==> config.mk <==
export PLATFORM = ihp-sg13g2
export DESIGN_NAME = clkgen_div
export DESIGN_NICKNAME = d
export VERILOG_FILES = /design/src/rtl/clkgen_pkg.sv /design/src/rtl/clkgen_chan.sv /design/src/rtl/clkgen_div.sv
export SDC_FILE = /design/constraint.sdc
export NUM_CORES = 1
export LEC_CHECK = 0
export BUFFER_PORTS_ARGS = -buffer_cell sg13g2_buf_2
export CORE_MARGIN = 25
export CORE_UTILIZATION = 24
export CTS_BUF_LIST = sg13g2_buf_8 sg13g2_buf_16
export CTS_CLUSTER_SIZE = 5
export DETAILED_ROUTE_END_ITERATION = 16
export GPL_TIMING_DRIVEN = 0
export PLACE_DENSITY_LB_ADDON = 0.1
export RECOVER_POWER = 50
export SYNTH_ARGS = -nofsm -noshare
export SYNTH_HDL_FRONTEND = slang
export SYNTH_SLANG_ARGS = --single-unit
export TNS_END_PERCENT = 20
==> constraint.sdc <==
create_clock -name clk -period 2.7 [get_ports clk]
set_input_delay 0.27 -clock clk [delete_from_list [all_inputs] [get_ports clk]]
set_output_delay 0.27 -clock clk [all_outputs]
set_load 0.01 [all_outputs]
==> src/rtl/clkgen_pkg.sv <==
// Shared types and helpers for the clkgen_div multi-channel clock divider.
package clkgen_pkg;

    localparam int DIV_MIN = 2;

    typedef enum logic [1:0] {
        ST_IDLE  = 2'd0,
        ST_RUN   = 2'd1,
        ST_DRAIN = 2'd2
    } chan_state_e;

    // Divisors below DIV_MIN cannot form a high and a low phase, so they are raised.
    function automatic logic [31:0] clamp_div(input logic [31:0] div);
        return (div < 32'(DIV_MIN)) ? 32'(DIV_MIN) : div;
    endfunction

endpackage

==> src/rtl/clkgen_chan.sv <==
// One divider channel: run/drain state machine, period counter, active and pending divisor.
// Tick output only exists when CLKGEN_TICK_EN is defined; otherwise it is tied low.
module clkgen_chan
    import clkgen_pkg::*;
#(
    parameter int DIV_W       = 8,
    parameter int DEFAULT_DIV = 2
) (
    input  logic             clk,
    input  logic             rst_n,
    input  logic             run,
    input  logic             wr_en,
    input  logic [DIV_W-1:0] wr_div,
    output logic             pend,
    output logic             div_clk,
    output logic             tick,
    output logic             busy
);

    localparam logic [DIV_W-1:0] RESET_DIV = DIV_W'(clamp_div(32'(DEFAULT_DIV)));

    chan_state_e      state_q, state_d;
    logic [DIV_W-1:0] cnt_q, cnt_d;
    logic [DIV_W-1:0] div_q, div_d;
    logic [DIV_W-1:0] pend_div_q, pend_div_d;
    logic             pend_q, pend_d;
    logic             div_clk_q, div_clk_d;
    logic             busy_q, busy_d;
    logic             wrap;
    logic             apply;

    assign wrap = (cnt_q == div_q - 1'b1);

    always_comb begin
        state_d    = state_q;
        cnt_d      = cnt_q;
        div_d      = div_q;
        pend_d     = pend_q;
        pend_div_d = pend_div_q;
        apply      = 1'b0;

        case (state_q)
            ST_IDLE: begin
                cnt_d = '0;
                apply = pend_q;
                if (run) begin
                    state_d = ST_RUN;
                end
            end
            ST_RUN: begin
                cnt_d = wrap ? '0 : cnt_q + 1'b1;
                apply = pend_q && wrap;
                if (!run) begin
                    state_d = wrap ? ST_IDLE : ST_DRAIN;
                end
            end
            ST_DRAIN: begin
                cnt_d = wrap ? '0 : cnt_q + 1'b1;
                apply = pend_q && wrap;
                if (run) begin
                    state_d = ST_RUN;
                end else if (wrap) begin
                    state_d = ST_IDLE;
                end
            end
            default: begin
                state_d = ST_IDLE;
                cnt_d   = '0;
            end
        endcase

        // A new divisor only lands at a period boundary, so no period mixes two divisors.
        if (apply) begin
            div_d  = pend_div_q;
            pend_d = 1'b0;
        end
        if (wr_en) begin
            pend_d     = 1'b1;
            pend_div_d = DIV_W'(clamp_div(32'(wr_div)));
        end

        busy_d    = (state_d != ST_IDLE);
        div_clk_d = busy_d && (cnt_d < (div_d >> 1));
    end

    always_ff @(posedge clk) begin
        if (!rst_n) begin
            state_q    <= ST_IDLE;
            cnt_q      <= '0;
            div_q      <= RESET_DIV;
            pend_div_q <= RESET_DIV;
            pend_q     <= 1'b0;
            div_clk_q  <= 1'b0;
            busy_q     <= 1'b0;
        end else begin
            state_q    <= state_d;
            cnt_q      <= cnt_d;
            div_q      <= div_d;
            pend_div_q <= pend_div_d;
            pend_q     <= pend_d;
            div_clk_q  <= div_clk_d;
            busy_q     <= busy_d;
        end
    end

`ifdef CLKGEN_TICK_EN
    logic tick_q, tick_d;

    always_comb begin
        tick_d = (state_d == ST_RUN) && (cnt_d == '0);
    end

    always_ff @(posedge clk) begin
        if (!rst_n) begin
            tick_q <= 1'b0;
        end else begin
            tick_q <= tick_d;
        end
    end

    assign tick = tick_q;
`else
    assign tick = 1'b0;
`endif

    assign pend    = pend_q;
    assign div_clk = div_clk_q;
    assign busy    = busy_q;

endmodule

==> src/rtl/clkgen_div.sv <==
// Multi-channel programmable clock divider top: cfg write decode and cfg_ready mux.
// Define CLKGEN_TICK_EN to build the per-period tick outputs.
module clkgen_div
    import clkgen_pkg::*;
#(
    parameter int CHANNELS    = 4,
    parameter int DIV_W       = 8,
    parameter int DEFAULT_DIV = 2,
    localparam int CH_W       = (CHANNELS > 1) ? $clog2(CHANNELS) : 1
) (
    input  logic                clk,
    input  logic                rst_n,
    input  logic [CHANNELS-1:0] run,
    input  logic                cfg_valid,
    input  logic [CH_W-1:0]     cfg_ch,
    input  logic [DIV_W-1:0]    cfg_div,
    output logic                cfg_ready,
    output logic [CHANNELS-1:0] div_clk,
    output logic [CHANNELS-1:0] tick,
    output logic [CHANNELS-1:0] busy
);

    logic [CHANNELS-1:0] pend;
    logic [CHANNELS-1:0] wr_en;

    // Out-of-range channel indices are never accepted.
    assign cfg_ready = (32'(cfg_ch) < CHANNELS) ? !pend[cfg_ch] : 1'b0;

    genvar gi;
    generate
        for (gi = 0; gi < CHANNELS; gi++) begin : g_chan
            assign wr_en[gi] = cfg_valid && cfg_ready && (cfg_ch == CH_W'(gi));

            clkgen_chan #(
                .DIV_W       (DIV_W),
                .DEFAULT_DIV (DEFAULT_DIV)
            ) u_chan (
                .clk     (clk),
                .rst_n   (rst_n),
                .run     (run[gi]),
                .wr_en   (wr_en[gi]),
                .wr_div  (cfg_div),
                .pend    (pend[gi]),
                .div_clk (div_clk[gi]),
                .tick    (tick[gi]),
                .busy    (busy[gi])
            );
        end
    endgenerate

endmodule

After elaboration in Yosys (flattened, before gate mapping):

Cells that the tools add are included.

* add/subtract/negate cells: 8
* order comparisons: 6
* eq/ne operators: 15
* multiplexer cells: 51
* reduce and logical (&&, ||, !) cells: 31

Operators with widths (count)
* 2-to-1 mux 8 bit: 13
* 2-to-1 mux 2 bit: 20
* adder 8 x 1 -> 8 bit, second input constant: 4
* == test 8 bit: 4
* < comparator 8 x 7 -> 1 bit: 4
* subtractor 8 x 1 -> 8 bit, second input constant: 4
* one-hot mux 2 bit (3 select lines): 4
* nonzero test 2 bit: 8
* logical AND 1 bit: 13
* == test 2 bit, second input constant: 6
* == test 2 x 1 -> 1 bit, second input constant: 5
* zero test 2 bit: 5
* 2-to-1 mux 1 bit: 9
* < comparator 8 x 2 -> 1 bit, second input constant: 1
* one-hot mux 1 bit (2 select lines): 4
* OR reduction 2 bit: 4
* < comparator 2 x 3 -> 1 bit, second input constant: 1
* binary-select mux 1 bit (select 2 bit): 1
* zero test 1 bit: 1

* flip-flop bits (word level): 116
* bits of input ports: 17
* word-level logic and storage cells: 143

Logic depth before layout (Yosys ltp):

Gate-level depths: netlist of the first run.

* depth after elaboration: 7
* depth in mapped cells: 15

Cells and area by module:

From an unflattened synthesis of the first run, not the netlist that was laid out.

* cells, all modules: 841
* area, all modules: 13063.1 µm²

By module, submodules not included
* clkgen_chan: instances 4, cells an instance 208, area each 3240.4 µm², sequential area each 1420.7 µm²
* clkgen_div: instances 1, cells an instance 9, area each 101.6 µm², sequential area each 0.0 µm²

Worst setup path after synthesis of the first run:

No wires, ideal clock.

* kind: reg2reg
* start point: reg g_chan[2].u_chan.div_q[0]
* end point: reg g_chan[2].u_chan.div_clk_q
* data arrival time: 1.736 ns
* path slack: 0.844 ns
* cell stages (with the launch flop): 14
* period minus slack after synthesis: 1.856 ns
* path through: dfrbpq_1 nor4_2 nand3_1 mux2_1 or3_1 buf_4 o21ai_1 buf_4 buf_16 mux2_2 o21ai_1 a21oi_1 o21ai_1 and4_1

* cells in the longest elaborated chain, start to end: 7

RTL lines
* start, declared: line clkgen_chan.sv:24 `logic [DIV_W-1:0] div_q, div_d;`
* start signal, assigned: line clkgen_chan.sv:98 `div_q <= div_d;`
* subtractor 8 x 1 -> 8 bit *: line clkgen_chan.sv:32 `assign wrap = (cnt_q == div_q - 1'b1);`
* == test 8 bit *: line clkgen_chan.sv:32
* logical AND 1 bit, or another cell as far along: line clkgen_chan.sv:52, clkgen_chan.sv:59
* one-hot mux 1 bit (2 select lines), or another cell as far along: line clkgen_chan.sv:42 `case (state_q)`
* 2-to-1 mux 8 bit or one-hot mux 2 bit (3 select lines) (tied branches): line clkgen_chan.sv:73, clkgen_chan.sv:42
* < comparator 8 x 7 -> 1 bit or nonzero test 2 bit (tied branches): line clkgen_chan.sv:83, clkgen_chan.sv:82
* logical AND 1 bit *: line clkgen_chan.sv:83 `div_clk_d = busy_d && (cnt_d < (div_d >> 1));`
* end signal, assigned: line clkgen_chan.sv:101 `div_clk_q <= div_clk_d;`
* end, declared: line clkgen_chan.sv:27 `logic div_clk_q, div_clk_d;`

Mark *: on every way between the ends. The rest lies on a longest branch, timed or not.
A chain may end at the register's enable or synchronous reset.

Final worst setup path of the first run:

Same ends and word-level chain as after synthesis.

==> impl_metrics.tcl, run 1 <==
set metrics [dict create \
    dr_total_vias 6117 \
    fillers 3806 \
    crit_chain "nor4_2 -> nand3_1 -> mux2_1 -> or3_1 -> buf_1 -> o21ai_1 -> buf_4 -> buf_16 -> buf_1 -> mux2_2 -> o21ai_1 -> a21oi_1 -> o21ai_1 -> and4_1" \
    crit_path_start_kind "register" \
    viasPerCell 5.56 \
    clk_latency_ps 370 \
    place_ws_ps 276 \
    synth_cell_types 37 \
    pwr-share-seq 0.461 \
    track_usage 0.0484 \
    dr_wl_metal4_um 136 \
    violations "fanout limit" \
    p_comb_frac 0.055 \
    grt_pass1_wl_mm 45.2 \
    seq_area_frac_synth 0.422 \
    p_int_w 0.00426 \
    arrival_ps 2690 \
    die_x_um 287 \
    grt_pass1_vias 6538 \
    dp_hpwl_mm 22.5 \
    cts_buffer_depth 3 \
    holdCritPathClass "in2reg" \
    antenna_cells 0 \
    drc 0 \
    p_leak_nw 2510 \
    crit_family "simple AND/OR/NAND/NOR gates" \
    die_area_um2 82400 \
    yosys_warnings 1 \
    whs_ps 28.2 \
    postCtsSetupBuffers 0 \
    maxCapViolCount 0 \
    io_pins 30 \
    period_minus_slack_ps 2440 \
    worst_path_max_delay_cell "mux2_2" \
    drt-metal2-wl_mm 16.1 \
    outcome "finished, violations left" \
    pwr-share-clk 0.483 \
    p_per_area_nw_per_um2 318 \
    place_congestion 0.475 \
    metal3_length_mm 13.1 \
    initial_core_util 0.244 \
    ir_worst_vdd_mv 4.89 \
    synthToLayoutAreaGrowth_pct 20.9 \
    final_util 0.295 \
    cts_tree "built" \
    nNetsFinal 1107 \
    netlist_instances 870 \
    yosys_most_used_dff "dfrbpq_1" \
    coreArea_um2 55300 \
    setup_viol 0 \
    post-route-period-util 0.904 \
    wl_per_cell_um 26.7 \
    drv_fanout 1 \
    endpoint_kind "register" \
    cp_num_buf_inv 4 \
    slew_violations 0 \
    gr-total-overflow 0 \
    clkTransAtPathRegs_ps 30 \
    fmax_mhz 410 \
    rsz0062_at_grt "no" \
    ctsHtreeMaxLevel 5 \
    cts_hold_buffers 1 \
    timing.final.hold_violations 0 \
    rows 62 \
    power_switching_w 0.000927 \
    antenna_found_initial 0 \
    worstPathRequired_ps 2950 \
    tns_ps 0 \
    power.total_w 0.00519 \
    ant_nets 0 \
    cts_resized 0 \
    syn_avg_cell_area_um2 15.5 \
    drt_wl_total_mm 29.4 \
    drive_gt1_frac 0.0900 \
    crit_fanout 8 \
    port_buffers 24 \
    cts-root-buf "buf_8" \
    fin_skew_ps 5.75 \
    grt_max_degree 17 \
    synth_area_um2 13500 \
    ys_ff_latch 116 \
    first_pass_iters 4 \
    worst_slew_pin_slew_ps 365 \
    critical_path_class "reg2reg" \
    p_sw_frac 0.179 \
    relSlewSlack 0.854 \
    cpMostUsedCell "o21ai_1" \
    taps 0 \
    worst_slack_ps 260 \
    cts_sinks 116 \
    slowest_delay_ps 250 \
    drtIter0Drc 278 \
    die_h_um 287 \
    numCtsBuffers 49 \
    final_cell_mix "dfrbpq_1, tiehi, buf_1, nor2_1, nand2_1" \
]
[synth_stat cells (all sizes together), types with 6 or more instances]
| library cell | number | area (um2) |
|---|---|---|
| nor4 | 16 | 240 |
| nor2b | 33 | 303 |
| or2 | 18 | 163 |
| a22oi | 12 | 130 |
| nor3 | 36 | 327 |
| a21oi | 60 | 544 |
| o21ai | 31 | 281 |
| nand3 | 23 | 209 |
| nand4 | 13 | 142 |
| a21o | 10 | 127 |
| or3 | 6 | 76.2 |
| xnor2 | 24 | 348 |
| buf | 71 | 773 |
| and2 | 50 | 454 |
| nand2 | 71 | 519 |
| nand3b | 9 | 114 |
| dfrbpq | 116 | 5680 |
| nor2 | 71 | 515 |
| inv | 37 | 201 |
| mux2 | 67 | 1220 |
| and3 | 7 | 88.9 |
| a221oi | 15 | 218 |
| xor2 | 15 | 218 |
| nand2b | 51 | 463 |
[sequential cells by signal (all words and copies together) (netlist names)]
signal,flops
g_chan.u_chan.pend,4
g_chan.u_chan.pend_div_q,32
g_chan.u_chan.div_clk,4
g_chan.u_chan.busy,4
g_chan.u_chan.state_q,8
g_chan.u_chan.div_q,32
g_chan.u_chan.cnt_q,32
[final timing paths]
check	start	to	slack, ps	cells after the start
hold / removal	run[1]	g_chan[1].u_chan.state_q[1]$_SDFF_PN0_	30	2
hold reg to reg	g_chan[1].u_chan.pend_div_q[0]$_SDFFE_PN0P_	g_chan[1].u_chan.div_q[0]$_SDFFE_PN0P_	290	2
setup / recovery	g_chan[2].u_chan.div_q[0]$_SDFFE_PN0P_	g_chan[2].u_chan.div_clk$_SDFF_PN0_	260	14
setup reg to reg	g_chan[2].u_chan.div_q[0]$_SDFFE_PN0P_	g_chan[2].u_chan.div_clk$_SDFF_PN0_	260	14
[layer usage]
metal	up-vias	track usage	share of wire
Metal1	3369	-	-
Metal2	2693	0.117	0.55
Metal3	53	0.0804	0.45
Metal4	2	0	0.0046
Metal5	-	0	0.00024
[through the flow]
stage               std cells  instance area, um2
floorplan                 988               14300
global placement         1012               14600
detailed placement       1038               14700
CTS                      1100               16300
global route             1100               16300
finish                   1100               16300
[power by group through the flow]
stage          Sequential (W)  Combinational [W]  Clock, W
3_3_place_gp          0.00241           0.000285         0
5_1_grt               0.00239           0.000328   0.00264
4_1_cts               0.00239           0.000296   0.00255
2_1_floorplan         0.00240           0.000199         0
6_report              0.00239           0.000288   0.00251
3_5_place_dp          0.00241           0.000294         0
[layout make-up]
| cell class | instances | area [um2] | share of cell area |
|---|---|---|---|
| Multi-Input combinational cell | 644 | 6810 | 0.418 |
| Inverter | 37 | 201 | 0.0124 |
| Clock buffer | 49 | 1500 | 0.0923 |
| Clock inverter | 12 | 65.3 | 0.00401 |
| Tie cell | 120 | 871 | 0.0534 |
| Sequential cell | 116 | 5680 | 0.349 |
| Buffer | 71 | 762 | 0.0467 |
| Timing Repair Buffer | 51 | 405 | 0.0248 |
[cells by family after synthesis]
family          after synthesis  share of synthesized area
compound gates              128                     0.0965
xor+xnor                     39                     0.0420
buf+inv                     108                     0.0723
flops                       116                      0.422
mux                          68                     0.0933
other cells                   2                    0.00108
simple gates                409                      0.273
No activity file was read; power rests on OpenSTA's default activity.
==> run 2: changes to the inputs <==
CORE_ASPECT_RATIO = 1.4   (was not set)
==> run 2 against run 1 <==
Net effect:
- die area increased by 0.41%
- largest power group unchanged
- the run still ends with fanout limit unresolved
- sequential power about the same
- total power is 0.34% lower
- maximum frequency is 0.50% higher
- hold slack better by 110 ps
- sequential cell count did not move
- clock-buffer cell count did not move
==> impl_metrics.tcl, run 2 (same netlist as run 1, synthesis figures left out) <==
set metrics [dict create \
    numCtsBuffers 49 \
    worst_path_max_delay_cell "a22oi_1" \
    seq_area_um2 5680 \
    ir_worst_vdd_mv 6.18 \
    pwr-share-clk 0.481 \
    crit_family "compound AO/OA/AOI/OAI gates" \
    slew_violations 0 \
    endpoint_kind "register" \
    crit_fanout 8 \
    whs_path_depth 3 \
    reg_top3 "g_chan.u_chan.cnt_q (32), g_chan.u_chan.div_q (32), g_chan.u_chan.pend_div_q (32)" \
    clkTransAtPathRegs_ps 20 \
    fillers 3791 \
    die_h_um 330 \
    cts_buffer_depth 3 \
    viasPerCell 5.63 \
    initial_core_util 0.245 \
    clk_latency_ps 380 \
    p_comb_frac 0.056 \
    io_pins 30 \
    cts_resized 0 \
    drt-metal2-wl_mm 18.0 \
    die_area_um2 82700 \
    p_per_area_nw_per_um2 316 \
    antenna_cells 0 \
    post-route-period-util 0.899 \
    ctsHtreeMaxLevel 5 \
    postCtsSetupBuffers 0 \
    drive_gt1_frac 0.0916 \
    cts_hold_buffers 4 \
    crit_path_start_kind "register" \
    drv_fanout 1 \
    port_buffers 24 \
    grt_pass1_vias 6351 \
    violations "fanout limit" \
    timing.final.hold_violations 0 \
    track_usage 0.0495 \
    cts_tree "built" \
    ant_nets 0 \
    r2r_slack_ps 270 \
    die_x_um 250 \
    dr_total_vias 6207 \
    rows 73 \
    place_ws_ps 238 \
    p_int_w 0.00426 \
    gr-total-overflow 0 \
    first_pass_iters 4 \
    grt_max_degree 17 \
    multi_input_area_um2 6810 \
    critical_path_class "reg2reg" \
    dp_hpwl_mm 23.2 \
    worst_slew_pin_slew_ps 350 \
    drt_wl_total_mm 29.8 \
    crit_chain "buf_2 -> nor4_2 -> mux2_1 -> nor4_2 -> a22oi_1 -> buf_8 -> buf_1 -> mux2_1 -> a21oi_1 -> o21ai_1 -> nand4_1 -> a221oi_1" \
    holdCritPathClass "in2reg" \
    antenna_found_initial 1 \
    hp-start "cfg_div[3]" \
    wl_per_cell_um 27.0 \
    relSlewSlack 0.861 \
    setup_viol 0 \
    outcome "finished, violations left" \
    metal3_length_mm 11.2 \
    coreArea_um2 55100 \
    r2r_end "g_chan[0].u_chan.div_clk$_SDFF_PN0_" \
    p_leak_nw 2490 \
    drtIter0Drc 306 \
    maxCapViolCount 0 \
    min_to "g_chan[3].u_chan.pend_div_q[3]$_SDFFE_PN0P_" \
    pwr-share-seq 0.463 \
    fin_skew_ps 5.43 \
    reg2regPathDepth 12 \
    worst_slack_ps 272 \
    tns_ps 0 \
    cts-root-buf "buf_8" \
    worstPathRequired_ps 2920 \
    fmax_mhz 412 \
    place_congestion 0.461 \
    nNetsFinal 1110 \
    period_minus_slack_ps 2430 \
    synthToLayoutAreaGrowth_pct 21.3 \
    drc 0 \
    taps 0 \
    rr_startpoint "g_chan[0].u_chan.div_q[0]$_SDFFE_PN0P_" \
    grt_pass1_wl_mm 45.6 \
    final_cell_mix "dfrbpq_1, tiehi, buf_1, nor2_1, nand2_1" \
    slowest_delay_ps 250 \
    p_sw_frac 0.175 \
    cts_sinks 116 \
    arrival_ps 2650 \
    rsz0062_at_grt "no" \
    cp_num_buf_inv 3 \
    dr_wl_metal4_um 519 \
    power_switching_w 0.000905 \
]
-- run 2: cell types whose count changed in the layout (fill, tap and decap cells not counted) --
cell,before,now
buf_1,81,79
buf_2,24,25
buf_4,6,7
dlygate4sd3_1,1,4
-- run 2: layer usage --
| metal | track usage | up-vias | part of all wire |
|---|---|---|---|
| Metal2 | 0.138 | 2739 | 0.61 |
| Metal1 | - | 3383 | - |
| Metal5 | 0 | - | 0 |
| Metal3 | 0.0672 | 85 | 0.38 |
| Metal4 | 0 | 0 | 0.017 |
-- run 2: power by group through the flow --
stage	Clock (W)	Combinational, W	Sequential, W
2_1_floorplan	0	0.000199	0.00240
3_3_place_gp	0	0.000287	0.00241
3_5_place_dp	0	0.000297	0.00241
4_1_cts	0.00253	0.000302	0.00239
5_1_grt	0.00263	0.000332	0.00239
6_report	0.00248	0.000292	0.00239
-- run 2: worst max path at each step --
stage / startpoint / to / slack [ps] / cells past startpoint
after detailed placement: g_chan[0].u_chan.cnt_q[2]$_SDFF_PN0_ / g_chan[0].u_chan.div_clk$_SDFF_PN0_ / 240 / 13
final: g_chan[0].u_chan.div_q[0]$_SDFFE_PN0P_ / g_chan[0].u_chan.div_clk$_SDFF_PN0_ / 270 / 12
after CTS: g_chan[0].u_chan.cnt_q[3]$_SDFF_PN0_ / g_chan[0].u_chan.div_clk$_SDFF_PN0_ / 230 / 13
after floorplan: g_chan[2].u_chan.div_q[0]$_SDFFE_PN0P_ / g_chan[2].u_chan.div_clk$_SDFF_PN0_ / 840 / 13
after global placement: g_chan[0].u_chan.div_q[0]$_SDFFE_PN0P_ / g_chan[0].u_chan.div_clk$_SDFF_PN0_ / 450 / 12
after global routing: g_chan[2].u_chan.cnt_q[3]$_SDFF_PN0_ / g_chan[2].u_chan.div_clk$_SDFF_PN0_ / 40 / 16
-- run 2: through the flow --
step / cells / area [um2] / utilization / hold slack, ps / total power [W]
final: 1103 / 16400 / 0.297 / 135 / 0.00517
after CTS: 1103 / 16400 / 0.297 / 119 / 0.00523
after floorplan: 988 / 14300 / - / 273 / 0.00260
after global placement: 1012 / 14600 / 0.264 / 287 / 0.00270
after detailed placement: 1038 / 14700 / 0.268 / 287 / 0.00271
after global routing: 1103 / 16400 / 0.297 / 118 / 0.00535
-- run 2: cell type report --
type                       count  area share
clock inverter                12     0.00399
sequential                   116       0.347
tie                          120      0.0532
buffer                        71      0.0470
timing repair buffer          54      0.0278
inverter                      37      0.0123
clock buffer                  49      0.0919
multi-input combinational    644       0.416
-- run 2: tightest hold or removal path: cells and delay by family --
kind,cells,cell delay [ps]
AND/OR/NAND/NOR,1,50
buffers and inverters,1,100
AO/OA/AOI/OAI,1,50
==> run 3: changes to the inputs <==
CORE_UTILIZATION = 62   (was 24)
clock period = 2.5 ns   (was 2.7 ns; I/O delays follow)
==> run 3 against run 2 <==
Net effect:
- the flow still finishes with violations (fanout limit)
- utilization increased by 48 points
- total power up 7.4%
- register-to-register slack got worse by 90 ps
- wire length decreased by 16%
- clock power rose by 7%
- global-route usage increased by 3.6 points
- maximum frequency rose by 4.5%
- sequential share of layout area rose by 0.096 points
- largest power group unchanged
==> impl_metrics.tcl, run 3 (same netlist as run 1, synthesis figures left out) <==
set metrics [dict create \
    outcome "finished, violations left" \
    violations "fanout limit" \
    setup_viol 0 \
    final_cell_mix "dfrbpq_1, tiehi, buf_1, nor2_1, nand2_1" \
    dp.cells 1038 \
    viasPerCell 5.89 \
    postCtsSetupBuffers 0 \
    drc 0 \
    reg_top3 "g_chan.u_chan.cnt_q (32), g_chan.u_chan.div_q (32), g_chan.u_chan.pend_div_q (32)" \
    clkTransAtPathRegs_ps 20 \
    drive_gt1_frac 0.0880 \
    stdcell_count 1102 \
    cts_resized 0 \
    crit_family "simple AND/OR/NAND/NOR gates" \
    worst_slew_pin_slew_ps 428 \
    cts_sinks 116 \
    period_minus_slack_ps 2320 \
    place_ws_ps 209 \
    relSlewSlack 0.829 \
    tns_ps 0 \
    crit_chain "nor4_2 -> nand3_1 -> mux2_1 -> or3_1 -> buf_1 -> o21ai_1 -> buf_4 -> buf_16 -> buf_1 -> mux2_2 -> o21ai_1 -> a21oi_1 -> o21ai_1 -> and4_1" \
    endpoint_kind "register" \
    rows 45 \
    initial_core_util 0.640 \
    drt_wl_total_mm 24.9 \
    drv_fanout 1 \
    fillers 931 \
    maxCapViolCount 0 \
    track_usage 0.0857 \
    rsz0062_at_grt "no" \
    dr_total_vias 6491 \
    whs_ps 41.7 \
    p_per_area_nw_per_um2 340 \
    numCtsBuffers 49 \
    fin_skew_ps 7.78 \
    nNetsFinal 1109 \
    ant_nets 0 \
    arrival_ps 2560 \
    slew_violations 0 \
    grt_max_degree 17 \
    ir_worst_vdd_mv 5.42 \
    antenna_found_initial 0 \
    post-route-period-util 0.929 \
    holdCritPathClass "in2reg" \
    p_leak_nw 404 \
    grt_pass1_vias 6323 \
    clk_latency_ps 360 \
    worst_path_max_delay_cell "mux2_2" \
    timing.final.hold_violations 0 \
    die_x_um 175 \
    fmax_mhz 431 \
    drtIter0Drc 384 \
    port_buffers 24 \
    crit_path_start_kind "register" \
    cpMostUsedCell "o21ai_1" \
    worst_slack_ps 178 \
    die_area_um2 39200 \
    crit_fanout 8 \
    first_pass_iters 4 \
    antenna_cells 0 \
    cts-root-buf "buf_8" \
    worstPathRequired_ps 2740 \
    cts_buffer_depth 3 \
    slowest_delay_ps 250 \
    cts_hold_buffers 2 \
    gr-total-overflow 0 \
    coreArea_um2 21100 \
    place_congestion 0.503 \
    ctsHtreeMaxLevel 5 \
    cp_num_buf_inv 4 \
    dp_hpwl_mm 18.5 \
    taps 0 \
    final_util 0.774 \
    wl_per_cell_um 22.6 \
    grt_pass1_wl_mm 39.9 \
    cts_tree "built" \
    die_h_um 224 \
    synthToLayoutAreaGrowth_pct 21.0 \
    io_pins 30 \
    critical_path_class "reg2reg" \
]
-- run 3: cell types whose count changed in the layout (fill, tap and decap cells not counted), sizes merged --
cell / before / now
dlygate4sd3: 4 / 3
-- run 3: layout make-up --
cell class	count	area [um2]	share of cell area
Buffer	71	757	0.0464
Tie cell	120	871	0.0534
Clock buffer	49	1500	0.0922
Sequential cell	116	5680	0.348
Timing Repair Buffer	53	437	0.0268
Multi-Input combinational cell	644	6790	0.417
Inverter	37	201	0.0123
Clock inverter	12	65.3	0.00400
-- run 3: worst register-to-register path, stage delays in order (launching register included) --
cell      delay (ps)
dfrbpq_1         220
nor4_2           210
nand3_1          130
mux2_1           180
or3_1            160
buf_1            100
o21ai_1          120
buf_4            150
buf_16            80
buf_1            180
mux2_2           250
o21ai_1           90
a21oi_1           70
o21ai_1           90
and4_1           160
-- run 3: final timing paths --
check / startpoint / end / slack, ps / cells after the start
hold / removal: run[0] / g_chan[0].u_chan.state_q[1]$_SDFF_PN0_ / 40 / 2
setup / recovery: g_chan[2].u_chan.div_q[0]$_SDFFE_PN0P_ / g_chan[2].u_chan.div_clk$_SDFF_PN0_ / 180 / 14
hold reg to reg: g_chan[2].u_chan.pend_div_q[0]$_SDFFE_PN0P_ / g_chan[2].u_chan.div_q[0]$_SDFFE_PN0P_ / 280 / 2
setup reg to reg: g_chan[2].u_chan.div_q[0]$_SDFFE_PN0P_ / g_chan[2].u_chan.div_clk$_SDFF_PN0_ / 180 / 14
-- run 3: report_power, final --
part	internal [W]	switching (W)	total [W]
combinational	0.000129	0.000177	0.000306
sequential	0.00256	0.0000203	0.00258
clock	0.00191	0.000755	0.00266
-- run 3: routing by layer --
metal   GRT usage  wire [um]  vias to the layer above
Metal1          -          -                     3373
Metal2      0.232      13600                     2848
Metal3      0.122       9670                      264
Metal4    0.00213       1550                        6
Metal5          0         27                        -
-- run 3: per-stage QoR --
stage / total power [W] / instance area, um2
floorplan: 0.00281 / 14300
global placement: 0.00289 / 14600
detailed placement: 0.00290 / 14700
CTS: 0.00557 / 16300
global route: 0.00570 / 16300
finish: 0.00555 / 16300
